`config.mk`:
```
export PLATFORM = ihp-sg13g2
export DESIGN_NAME = multicycle_control_fsm_flat
export DESIGN_NICKNAME = d
export VERILOG_FILES = /design/src/rtl/multicycle_control_fsm_pkg.sv /design/src/rtl/multicycle_control_fsm_if.sv /design/src/rtl/multicycle_control_fsm_wait_timer.sv /design/src/rtl/multicycle_control_fsm.sv /design/src/flat_wrapper.sv
export SDC_FILE = /design/constraint.sdc
export NUM_CORES = 1
export LEC_CHECK = 0
export BUFFER_PORTS_ARGS = -buffer_cell sg13g2_buf_2
export CAP_MARGIN = 30
export CORE_MARGIN = 20
export CORE_UTILIZATION = 40
export CTS_CLUSTER_SIZE = 4
export DETAILED_ROUTE_END_ITERATION = 8
export GPL_ROUTABILITY_DRIVEN = 1
export GPL_TIMING_DRIVEN = 0
export HOLD_SLACK_MARGIN = 0.03
export MAX_ROUTING_LAYER = Metal4
export PLACE_DENSITY = 0.73
export SYNTH_ARGS = -nofsm -noshare
export SYNTH_HDL_FRONTEND = slang
export SYNTH_SLANG_ARGS = --single-unit
```
`constraint.sdc`:
```
create_clock -name CLK -period 1.24 [get_ports CLK]
set_clock_uncertainty 0.1 [all_clocks]
set_input_delay 0.248 -clock CLK [delete_from_list [all_inputs] [get_ports CLK]]
set_output_delay 0.248 -clock CLK [all_outputs]
set_load 0.02 [all_outputs]
```
`src/rtl/multicycle_control_fsm_pkg.sv`:
```
// Shared types and encodings for the multicycle control FSM.
// Holds the state enum, mux select codes and op-class constants.
package ctrl_pkg;

   typedef enum logic [3:0] {
      S_FETCH    = 4'd0,
      S_DECODE   = 4'd1,
      S_MEMADR   = 4'd2,
      S_MEMREAD  = 4'd3,
      S_MEMWB    = 4'd4,
      S_MEMWRITE = 4'd5,
      S_EXECUTER = 4'd6,
      S_EXECUTEI = 4'd7,
      S_ALUWB    = 4'd8,
      S_BRANCH   = 4'd9,
      S_HALT     = 4'd10
   } state_t;

   localparam logic [1:0] SRCB_REG  = 2'b00;
   localparam logic [1:0] SRCB_IMM  = 2'b01;
   localparam logic [1:0] SRCB_FOUR = 2'b10;

   localparam logic [1:0] RES_ALUOUT = 2'b00;
   localparam logic [1:0] RES_DATA   = 2'b01;
   localparam logic [1:0] RES_ALU    = 2'b10;

   localparam logic [1:0] OP_DP  = 2'b00;
   localparam logic [1:0] OP_MEM = 2'b01;
   localparam logic [1:0] OP_BR  = 2'b10;
   localparam logic [1:0] OP_ILL = 2'b11;

   localparam logic [3:0] RD_PC = 4'd15;

   // States that stall on MemReady and feed the wait timer.
   function automatic logic is_wait_state(state_t s);
      return s inside {S_FETCH, S_MEMREAD, S_MEMWRITE};
   endfunction

endpackage

```
`src/rtl/multicycle_control_fsm_if.sv`:
```
// Controller <-> datapath bundle: IR fields and status in, strobes out.
// master = controller side, slave = datapath side.
interface multicycle_control_fsm_if;

   logic [1:0] Op;
   logic [5:0] Funct;
   logic [3:0] Rd;
   logic       CondEx;
   logic       MemReady;

   logic       PCEn;
   logic       PCSrc;
   logic       IRWrite;
   logic       AdrSrc;
   logic       MemW;
   logic       RegW;
   logic       ALUSrcA;
   logic [1:0] ALUSrcB;
   logic [1:0] ResultSrc;
   logic       ALUOp;
   logic       IllegalOp;
   logic       BusError;
   logic       InstrDone;

   modport master (
      input  Op, Funct, Rd, CondEx, MemReady,
      output PCEn, PCSrc, IRWrite, AdrSrc, MemW, RegW,
      output ALUSrcA, ALUSrcB, ResultSrc, ALUOp,
      output IllegalOp, BusError, InstrDone
   );

   modport slave (
      output Op, Funct, Rd, CondEx, MemReady,
      input  PCEn, PCSrc, IRWrite, AdrSrc, MemW, RegW,
      input  ALUSrcA, ALUSrcB, ResultSrc, ALUOp,
      input  IllegalOp, BusError, InstrDone
   );

endinterface

```
`src/rtl/multicycle_control_fsm_wait_timer.sv`:
```
// Saturating 8-bit MemReady wait counter with terminal-count flag.
// Ports: CLK, Reset, wait_en (stalled this cycle), clr, tc.
module ctrl_wait_timer #(
   parameter int unsigned MAX = 15
) (
   input  logic CLK,
   input  logic Reset,
   input  logic wait_en,
   input  logic clr,
   output logic tc
);

   logic [7:0] cnt;

   always_ff @(posedge CLK or posedge Reset) begin
      if (Reset)
         cnt <= '0;
      else if (clr)
         cnt <= '0;
      else if (wait_en && cnt != 8'hFF)
         cnt <= cnt + 8'd1;
   end

   // Flags the stall cycle that would bring the count up to MAX,
   // so the controller can leave for HALT on that same edge.
   assign tc = wait_en && (({1'b0, cnt} + 9'd1) == 9'(MAX));

endmodule

```
`src/rtl/multicycle_control_fsm.sv`:
```
// Multicycle core sequencer: fetch/decode/execute/mem/writeback control.
// Ports: CLK, Reset (async, high), bus (master modport of the ctrl bundle).
module multicycle_control_fsm
   import ctrl_pkg::*;
#(
   parameter int unsigned FETCH_WAIT_MAX = 15
) (
   input  logic                         CLK,
   input  logic                         Reset,
   multicycle_control_fsm_if.master     bus
);

   state_t state;
   state_t next;

   logic ready;
   logic wait_en;
   logic tc;
   logic bus_err;

   logic       pc_en;
   logic       pc_src;
   logic       ir_write;
   logic       adr_src;
   logic       mem_w;
   logic       reg_w;
   logic       src_a;
   logic [1:0] src_b;
   logic [1:0] res_src;
   logic       alu_op;
   logic       illegal;
   logic       wb_cond;

   logic unused_funct;
   assign unused_funct = ^bus.Funct[2:1];

   assign ready   = bus.MemReady;
   assign wait_en = is_wait_state(state) && !ready;

   ctrl_wait_timer #(
      .MAX (FETCH_WAIT_MAX)
   ) u_wait (
      .CLK     (CLK),
      .Reset   (Reset),
      .wait_en (wait_en),
      .clr     (ready || (next != state)),
      .tc      (tc)
   );

   always_ff @(posedge CLK or posedge Reset) begin
      if (Reset) begin
         state   <= S_FETCH;
         bus_err <= 1'b0;
      end else begin
         state <= next;
         if (tc)
            bus_err <= 1'b1;
      end
   end

   always_comb begin
      next = state;
      case (state)
         S_FETCH: begin
            if (tc)
               next = S_HALT;
            else if (ready)
               next = S_DECODE;
         end
         S_DECODE: begin
            case (bus.Op)
               OP_DP:   next = bus.Funct[5] ? S_EXECUTEI : S_EXECUTER;
               OP_MEM:  next = S_MEMADR;
               OP_BR:   next = S_BRANCH;
               default: next = S_FETCH;
            endcase
         end
         S_MEMADR:
            next = bus.Funct[0] ? S_MEMREAD : S_MEMWRITE;
         S_MEMREAD: begin
            if (tc)
               next = S_HALT;
            else if (ready)
               next = S_MEMWB;
         end
         S_MEMWRITE: begin
            if (tc)
               next = S_HALT;
            else if (ready)
               next = S_FETCH;
         end
         S_EXECUTER, S_EXECUTEI:
            next = S_ALUWB;
         S_MEMWB, S_ALUWB, S_BRANCH:
            next = S_FETCH;
         S_HALT:
            next = S_HALT;
         default:
            next = S_FETCH;
      endcase
   end

   always_comb begin
      pc_en    = 1'b0;
      pc_src   = 1'b0;
      ir_write = 1'b0;
      adr_src  = 1'b0;
      mem_w    = 1'b0;
      reg_w    = 1'b0;
      src_a    = 1'b0;
      src_b    = SRCB_REG;
      res_src  = RES_ALUOUT;
      alu_op   = 1'b0;
      illegal  = 1'b0;
      wb_cond  = 1'b0;
      case (state)
         S_FETCH: begin
            src_a    = 1'b1;
            src_b    = SRCB_FOUR;
            res_src  = RES_ALU;
            ir_write = ready;
            pc_en    = ready;
         end
         S_DECODE: begin
            src_a   = 1'b1;
            src_b   = SRCB_FOUR;
            res_src = RES_ALU;
            illegal = (bus.Op == OP_ILL);
         end
         S_MEMADR: begin
            src_b = SRCB_IMM;
         end
         S_MEMREAD: begin
            adr_src = 1'b1;
         end
         S_MEMWRITE: begin
            adr_src = 1'b1;
            mem_w   = bus.CondEx;
         end
         S_MEMWB: begin
            res_src = RES_DATA;
            wb_cond = bus.CondEx;
         end
         S_EXECUTER: begin
            alu_op = 1'b1;
         end
         S_EXECUTEI: begin
            src_b  = SRCB_IMM;
            alu_op = 1'b1;
         end
         S_ALUWB: begin
            // cmd 10xx are compare/test ops: flags only, no write.
            wb_cond = bus.CondEx && (bus.Funct[4:3] != 2'b10);
         end
         S_BRANCH: begin
            src_b   = SRCB_IMM;
            res_src = RES_ALU;
            pc_en   = bus.CondEx;
            pc_src  = bus.CondEx;
         end
         default: begin
         end
      endcase
      // A write to r15 is redirected into the PC through Result.
      if (wb_cond && bus.Rd == RD_PC) begin
         pc_en  = 1'b1;
         pc_src = 1'b1;
      end else if (wb_cond) begin
         reg_w = 1'b1;
      end
   end

   assign bus.PCEn      = pc_en && !Reset;
   assign bus.PCSrc     = pc_src && !Reset;
   assign bus.IRWrite   = ir_write && !Reset;
   assign bus.AdrSrc    = adr_src;
   assign bus.MemW      = mem_w && !Reset;
   assign bus.RegW      = reg_w && !Reset;
   assign bus.ALUSrcA   = src_a;
   assign bus.ALUSrcB   = src_b;
   assign bus.ResultSrc = res_src;
   assign bus.ALUOp     = alu_op;
   assign bus.IllegalOp = illegal && !Reset;
   assign bus.BusError  = bus_err;
   assign bus.InstrDone = (state != S_FETCH) && (next == S_FETCH) && !Reset;

endmodule

```
`src/flat_wrapper.sv`:
```
// flat-port wrapper written by rule: the top's interface ports become plain ports
module multicycle_control_fsm_flat import ctrl_pkg::*;
#(
   parameter int unsigned FETCH_WAIT_MAX = 15
)
  (CLK, Reset, bus_Op, bus_Funct, bus_Rd, bus_CondEx, bus_MemReady, bus_PCEn, bus_PCSrc, bus_IRWrite, bus_AdrSrc, bus_MemW, bus_RegW, bus_ALUSrcA, bus_ALUSrcB, bus_ResultSrc, bus_ALUOp, bus_IllegalOp, bus_BusError, bus_InstrDone);
  multicycle_control_fsm_if bus_i ();
  input  logic CLK;
  input  logic Reset;
  input wire logic [$bits(bus_i.Op)-1:0] bus_Op;
  input wire logic [$bits(bus_i.Funct)-1:0] bus_Funct;
  input wire logic [$bits(bus_i.Rd)-1:0] bus_Rd;
  input wire logic [$bits(bus_i.CondEx)-1:0] bus_CondEx;
  input wire logic [$bits(bus_i.MemReady)-1:0] bus_MemReady;
  output wire logic [$bits(bus_i.PCEn)-1:0] bus_PCEn;
  output wire logic [$bits(bus_i.PCSrc)-1:0] bus_PCSrc;
  output wire logic [$bits(bus_i.IRWrite)-1:0] bus_IRWrite;
  output wire logic [$bits(bus_i.AdrSrc)-1:0] bus_AdrSrc;
  output wire logic [$bits(bus_i.MemW)-1:0] bus_MemW;
  output wire logic [$bits(bus_i.RegW)-1:0] bus_RegW;
  output wire logic [$bits(bus_i.ALUSrcA)-1:0] bus_ALUSrcA;
  output wire logic [$bits(bus_i.ALUSrcB)-1:0] bus_ALUSrcB;
  output wire logic [$bits(bus_i.ResultSrc)-1:0] bus_ResultSrc;
  output wire logic [$bits(bus_i.ALUOp)-1:0] bus_ALUOp;
  output wire logic [$bits(bus_i.IllegalOp)-1:0] bus_IllegalOp;
  output wire logic [$bits(bus_i.BusError)-1:0] bus_BusError;
  output wire logic [$bits(bus_i.InstrDone)-1:0] bus_InstrDone;
  assign bus_i.Op = bus_Op;
  assign bus_i.Funct = bus_Funct;
  assign bus_i.Rd = bus_Rd;
  assign bus_i.CondEx = bus_CondEx;
  assign bus_i.MemReady = bus_MemReady;
  assign bus_PCEn = bus_i.PCEn;
  assign bus_PCSrc = bus_i.PCSrc;
  assign bus_IRWrite = bus_i.IRWrite;
  assign bus_AdrSrc = bus_i.AdrSrc;
  assign bus_MemW = bus_i.MemW;
  assign bus_RegW = bus_i.RegW;
  assign bus_ALUSrcA = bus_i.ALUSrcA;
  assign bus_ALUSrcB = bus_i.ALUSrcB;
  assign bus_ResultSrc = bus_i.ResultSrc;
  assign bus_ALUOp = bus_i.ALUOp;
  assign bus_IllegalOp = bus_i.IllegalOp;
  assign bus_BusError = bus_i.BusError;
  assign bus_InstrDone = bus_i.InstrDone;
  multicycle_control_fsm #(.FETCH_WAIT_MAX(FETCH_WAIT_MAX)) u_core (.CLK(CLK), .Reset(Reset), .bus(bus_i));
endmodule
```
==> metrics.md, run 1 <==
| Metric | Value |
|---|---|
| Status | `finished, violations left` |
| Failing checks | `negative setup slack` |
| Slowest CP cell | `dfrbpq_2` |
| Global-route usage over all layers | `10.3%` |
| Peak VDD IR | `11500 uV` |
| MaxCap Viol Count | `0` |
| Worst Tran Pin Value | `240 ps` |
| Yosys cell types | `32` |
| Max-fanout violation count | `0` |
| Clock transition at the registers of the reported paths | `50 ps` |
| Vias/cell | `6.18` |
| Vias in the first global route | `1602` |
| Cell taking the most area after synthesis | `dfrbpq_1` |
| RSZ-0062 raised after global routing | `yes` |
| Worst setup SP type | `flop` |
| Cell Rows | `18` |
| Hold Fails Final Rpt | `0` |
| CP Buf/Inv Count | `4` |
| Antenna Diode Count | `0` |
| Post-place setup slack | `-407 ps` |
| Initial Util | `43.3%` |
| DRC | `0` |
| Flop pwr share | `23.0%` |
| CTS root buffer | `buf_4` |
| Share of cells above drive strength 1 | `41.6%` |
| Count leader, synth | `nor2_1` |
| Critical path arrival | `1210 ps` |
| Dpl hpwl | `3890 microns` |
| Post-synth top area share | `29.8%` |
| Routed Metal2 length | `3590 microns` |
| Synth Area per Inst | `13.8 sq um` |
| Tap cells | `0` |
| R2R Path End | `u_core.u_wait.cnt[1]$_DFFE_PP0P_` |
| Syn Nets | `171` |
| Cell chain of the critical path | `buf_16 > buf_16 > nor2b_2 > buf_2 > a22oi_1 > nor2_2 > nor4_2 > buf_2` |
| Worst reg2reg startpoint | `u_core.state[1]$_DFF_PP0_` |
| Final antenna-violating net count | `0` |
| Slew Viols, Final | `0` |
| Sw power | `0.00116 W` |
| Core ar. | `4930 sq um` |
| Die W | `113 microns` |
| Initial drt markers | `199` |
| Clock group share of total power | `5.9%` |
| Minimum clock period after layout | `1550 ps` |
| Placed Area | `2470 sq um` |
| Synth Instances | `155` |
| CP delay by family, top | `buffers and inverters` |
| Clk buf depth | `2` |
| Pwr Density | `855 nW/um^2` |
| Crit path setup slack, layout | `-314 ps` |
| Reg-to-reg slack, setup | `-260 ps` |
| Critical Path Max Stage Delay | `240 ps` |
| Slew margin rel. | `90.4%` |
| Top Metal Used | `Metal4` |
| Crit Path Max Fanout | `5` |
| Synthesis Warnings | `1` |
| Grt ovf | `0` |
| WL Metal4 | `782 microns` |
| Sw Ratio | `38.2%` |
| H-tree levels | `1` |
| Clock sink count | `13` |
| Commonest cells in the netlist | `nor2_1 (14), dfrbpq_1 (13), nand2_1 (13), o21ai_1 (13), nor2b_1 (11)` |
| FF+latch count, synth | `13` |
| Global-route wire length before repair | `10300 microns` |
| Total Nets Final | `279` |
| Critical path required time | `890 ps` |
| Final setup fails | `25` |
| Die area | `12800 sq um` |
| Cts bufs inserted | `3` |
| P_leak | `120 nW` |
| CTS tree | `built` |
| Metal3 wire length | `2550 microns` |
| Total wire length | `6920 microns` |
| RD Place Congestion | `0.665` |
| Die Ht | `113 microns` |
| Synth top area cells | `dfrbpq_1 (30%), nor4_2 (9.2%), o21ai_1 (5.5%)` |
| Most used DFF post-synth | `dfrbpq_1` |
| Initial antenna violation count | `0` |
| Design internal power | `0.00188 W` |
| Fmax | `643 MHz` |
| I/O pins | `31` |
| Sequential share of the synthesized area | `29.8%` |
| Crit end category | `output port` |
| Mapped Area | `2140 sq um` |
| Tightest Hold Check Type | `input port to async pin` |
| Tcrit/Tclk final | `125%` |
| Area growth, synth to finish | `66.4%` |
| Combinational Power Share | `71.0%` |
| Total number of vias | `1619` |
| WL/cell | `26.4 microns` |
| Pre-antenna DRT Iters | `4` |
| WS Path Type | `flop to output port` |
| Clock Latency Late Sink | `170 ps` |
| End-of-flow core utilization | `72.0%` |
| Largest net degree at the start of global routing | `9` |
| Post-route cell area | `3550 sq um` |
| Depth of the most critical reg-to-reg path | `9` |
| Port Buf Inserts | `28` |
[worst max-delay path by stage]
| stage | endpoint | cells past startpoint | start | slack [ps] |
|---|---|---|---|---|
| after CTS | bus_InstrDone | 10 | u_core.state[0]$_DFF_PP0_ | -270 |
| after global placement | bus_InstrDone | 7 | u_core.state[0]$_DFF_PP0_ | -160 |
| after floorplan | bus_PCEn | 6 | u_core.state[2]$_DFF_PP0_ | -20 |
| final | bus_InstrDone | 8 | u_core.state[0]$_DFF_PP0_ | -310 |
| after detailed placement | bus_InstrDone | 10 | u_core.state[1]$_DFF_PP0_ | -410 |
| after global routing | bus_InstrDone | 8 | u_core.state[0]$_DFF_PP0_ | -380 |
[worst register-to-register path, stage by stage (launching register included)]
cell and delay [ps]:
dfrbpq_2 200, buf_1 100, xor2_1 160, buf_2 110
a21oi_2 90, buf_2 110, buf_8 80, or3_1 160
xnor2_1 130, nor4_2 140
[stage by stage]
stage                     hold slack [ps]  cells  TNS, ps  total power, W
after floorplan                       202    155    -16.0         0.00152
after global placement                175    183    -1120         0.00180
after detailed placement              183    191    -4070         0.00185
after CTS                             179    252    -3510         0.00270
after global routing                  190    262    -5950         0.00318
final                                 192    262    -4240         0.00304
[power groups by stage]
stage          sequential (W)  clock, W  combinational, W
3_3_place_gp         0.000680         0           0.00112
4_1_cts              0.000674  0.000185           0.00184
5_1_grt              0.000706  0.000193           0.00228
6_report             0.000700  0.000180           0.00216
2_1_floorplan        0.000674         0          0.000848
3_5_place_dp         0.000681         0           0.00117
[metal layers]
metal	global-route usage, %	vias up
Metal1	-	769
Metal2	21.0	739
Metal3	9.37	111
Metal4	0.767	0
Metal5	-	-
[registers in the layout, indices dropped and copies added (netlist names)]
register	flops
u_core.state	4
u_core.u_wait.cnt	8
u_core.bus.BusError	1
[final cells by class]
type | count | area (sq um)
multi-input combinational | 122 | 1460
fill | 226 | 1380
timing repair buffer | 105 | 1130
sequential | 13 | 644
buffer | 9 | 209
inverter | 9 | 58.1
clock buffer | 3 | 43.5
clock inverter | 1 | 5.44
[timing repair]
action | 4_1_cts | 5_1_grt
gates resized for setup | 54 | 32
endpoints found under the setup margin | 26 | 27
pin swaps | 28 | 25
hold buffers | 0 | 0
setup buffers | 62 | 19
[cells by family (layout without fill, tap and decap cells)]
| kind of cell | after synthesis | count (layout) | synth area share, % |
|---|---|---|---|
| AO/OA/AOI/OAI | 26 | 26 | 12.3 |
| XOR/XNOR | 6 | 6 | 4.08 |
| buffers and inverters | 20 | 127 | 9.60 |
| flip-flops | 13 | 13 | 29.8 |
| multiplexers | 1 | 1 | 0.850 |
| AND/OR/NAND/NOR | 89 | 89 | 43.3 |
[layout by cell type, fill, tap and decap left out, types with 6 or more instances in the layout]
cell / Yosys / final
buf_1: 4 / 56
nand3_1: 6 / 6
nor2b_2: 0 / 6
nand2_1: 13 / 7
buf_2: 2 / 36
buf_8: 4 / 15
inv_1: 9 / 7
nor3_2: 1 / 6
nand2_2: 0 / 6
o21ai_1: 13 / 13
dfrbpq_1: 13 / 9
nor2_1: 14 / 10
nor4_2: 9 / 15
Power figures use the tool's default switching activity.
==> inputs of run 2 (changes only) <==
--- a/config.mk
+++ b/config.mk
@@ -15,7 +15,7 @@
 export GPL_TIMING_DRIVEN = 0
 export HOLD_SLACK_MARGIN = 0.03
 export MAX_ROUTING_LAYER = Metal4
-export PLACE_DENSITY = 0.73
+export PLACE_DENSITY = 0.71
 export SYNTH_ARGS = -nofsm -noshare
 export SYNTH_HDL_FRONTEND = slang
 export SYNTH_SLANG_ARGS = --single-unit
==> constraint.sdc (replaced) <==
create_clock -name CLK -period 1.51 [get_ports CLK]
set_clock_uncertainty 0.1 [all_clocks]
set_input_delay 0.302 -clock CLK [delete_from_list [all_inputs] [get_ports CLK]]
set_output_delay 0.302 -clock CLK [all_outputs]
set_load 0.02 [all_outputs]
==> run 2 against run 1 <==
  * The flow still finishes with violations (negative setup slack)
  * Via count is 14% lower
  * Hold slack is essentially flat
  * Cell count shrank 16%
  * Critical endpoint unchanged
  * Highest routed layer unchanged
==> metrics.md, run 2 (synthesized netlist as in run 1, its figures left out) <==
| Metric | Value |
|---|---|
| Clock Latency Late Sink | `180 ps` |
| Hold endpoint | `u_core.bus.BusError$_DFFE_PP0P_` |
| Depth of the most critical reg-to-reg path | `7` |
| Pre-antenna DRT Iters | `4` |
| DRC | `0` |
| H-tree levels | `1` |
| Hold Crit Start | `u_core.bus.BusError$_DFFE_PP0P_` |
| Initial Util | `43.3%` |
| Cell Rows | `18` |
| Fmax | `625 MHz` |
| Worst setup SP type | `flop` |
| Largest net degree at the start of global routing | `9` |
| Fin cells | `219` |
| WS Path Type | `flop to output port` |
| Initial antenna violation count | `0` |
| Global-route usage over all layers | `8.02%` |
| Max FFs per register | `8` |
| RD Place Congestion | `0.647` |
| Tcrit/Tclk final | `106%` |
| Most frequent cells in the layout | `buf_2 (30), buf_1 (25), nor2_1 (13), o21ai_1 (13)` |
| Worst reg2reg startpoint | `u_core.state[0]$_DFF_PP0_` |
| Peak VDD IR | `7190 uV` |
| CTS tree | `built` |
| R2R Path End | `u_core.u_wait.cnt[6]$_DFFE_PP0P_` |
| Crit path setup slack, layout | `-90.7 ps` |
| Most flops, register | `u_core.u_wait.cnt` |
| Clk buf depth | `2` |
| Port Buf Inserts | `28` |
| Max-fanout violation count | `0` |
| Critical path required time | `1110 ps` |
| Crit end category | `output port` |
| Slew margin rel. | `90.4%` |
| Tap cells | `0` |
| Antenna Diode Count | `0` |
| Vias in the first global route | `1270` |
| Hold Fails Final Rpt | `0` |
| Die W | `113 microns` |
| Crit Path Max Fanout | `8` |
| Critical path arrival | `1200 ps` |
| Die Ht | `113 microns` |
| Minimum clock period after layout | `1600 ps` |
| CTS root buffer | `buf_4` |
| Status | `finished, violations left` |
| I/O pins | `31` |
| WL/cell | `25.0 microns` |
| # placed instances | `191` |
| Area growth, synth to finish | `39.7%` |
| RSZ-0062 raised after global routing | `yes` |
| P_leak | `146 nW` |
| Initial drt markers | `123` |
| Dpl hpwl | `3850 microns` |
| Vias/cell | `6.34` |
| Pwr Density | `684 nW/um^2` |
| Area of the multi-input gates | `1370 sq um` |
| Tightest Hold Check Type | `flop to flop` |
| Register Area | `644 sq um` |
| Global-route wire length before repair | `8010 microns` |
| Clock transition at the registers of the reported paths | `50 ps` |
| Failing checks | `negative setup slack` |
| Die area | `12800 sq um` |
| Final antenna-violating net count | `0` |
| Core ar. | `4930 sq um` |
| Total wire length | `5470 microns` |
| Cts bufs inserted | `3` |
| Total Nets Final | `236` |
| Grt ovf | `0` |
| Worst Tran Pin Value | `241 ps` |
| Final setup fails | `3` |
| Slew Viols, Final | `0` |
| Fill count | `261` |
| MaxCap Viol Count | `0` |
| Fin Setup TNS | `-145 ps` |
| Share of cells above drive strength 1 | `37.0%` |
| Commonest non-fill, non-tap cell in the layout | `buf_2` |
| Total number of vias | `1388` |
| WHS Path Cells | `1` |
| Reg-to-reg slack, setup | `70 ps` |
| Clock sink count | `13` |
==> run 2: metrics by stage <==
| stage | hold slack (ps) | total power [W] | cell area (sq um) | setup WS (ps) | util (%) |
|---|---|---|---|---|---|
| global route | 209 | 0.00214 | 2980 | -156 | 60.5 |
| detailed placement | 190 | 0.00151 | 2450 | -260 | 49.6 |
| finish | 192 | 0.00204 | 2980 | -90.7 | 60.5 |
| floorplan | 202 | 0.00123 | 2140 | 5.81 | - |
| CTS | 203 | 0.00189 | 2810 | -73.4 | 56.9 |
| global placement | 184 | 0.00147 | 2390 | -60.2 | 48.5 |
==> run 2: area by class of cell <==
class	instances	area share (%)
buffer	9	5.78
inverter	9	1.70
sequential	13	21.6
timing repair buffer	62	23.4
clock buffer	3	1.46
clock inverter	1	0.182
multi-input combinational	122	45.9
==> run 2: how the worst max path moves through the flow <==
stage / end / startpoint / depth (start not counted)
after global routing: bus_InstrDone / u_core.state[1]$_DFF_PP0_ / 7
final: bus_InstrDone / u_core.state[1]$_DFF_PP0_ / 9
after global placement: bus_InstrDone / Reset / 5
after floorplan: bus_PCEn / Reset / 4
after CTS: bus_InstrDone / u_core.state[1]$_DFF_PP0_ / 9
after detailed placement: bus_InstrDone / u_core.state[1]$_DFF_PP0_ / 10
==> run 2: power breakdown <==
| part | switching, W | internal (W) | total [W] |
|---|---|---|---|
| Combinational | 0.000699 | 0.000617 | 0.00132 |
| Clock | 0.0000756 | 0.0000753 | 0.000151 |
| Sequential | 0.0000359 | 0.000538 | 0.000574 |
==> run 2: routing by layer <==
layer	up-vias	track usage, %	routed length, microns
Metal1	681	-	-
Metal2	639	16.0	2980
Metal3	68	8.05	2170
Metal4	0	0	309
Metal5	-	-	0
==> run 2: what timing repair did <==
item	4_1_cts	5_1_grt
gates resized for setup	39	14
hold buffers	0	0
setup buffers	12	18
pin swaps	6	15
endpoints found under the setup margin	22	15
==> run 2: worst max-delay path, stage by stage (launching register included) <==
cell and delay (ps):
dfrbpq_2 210, buf_8 90, buf_16 70, buf_16 70, nor2_2 30, o21ai_1 60, a21o_1 150, a21oi_2 70
nor4_2 140, buf_2 140
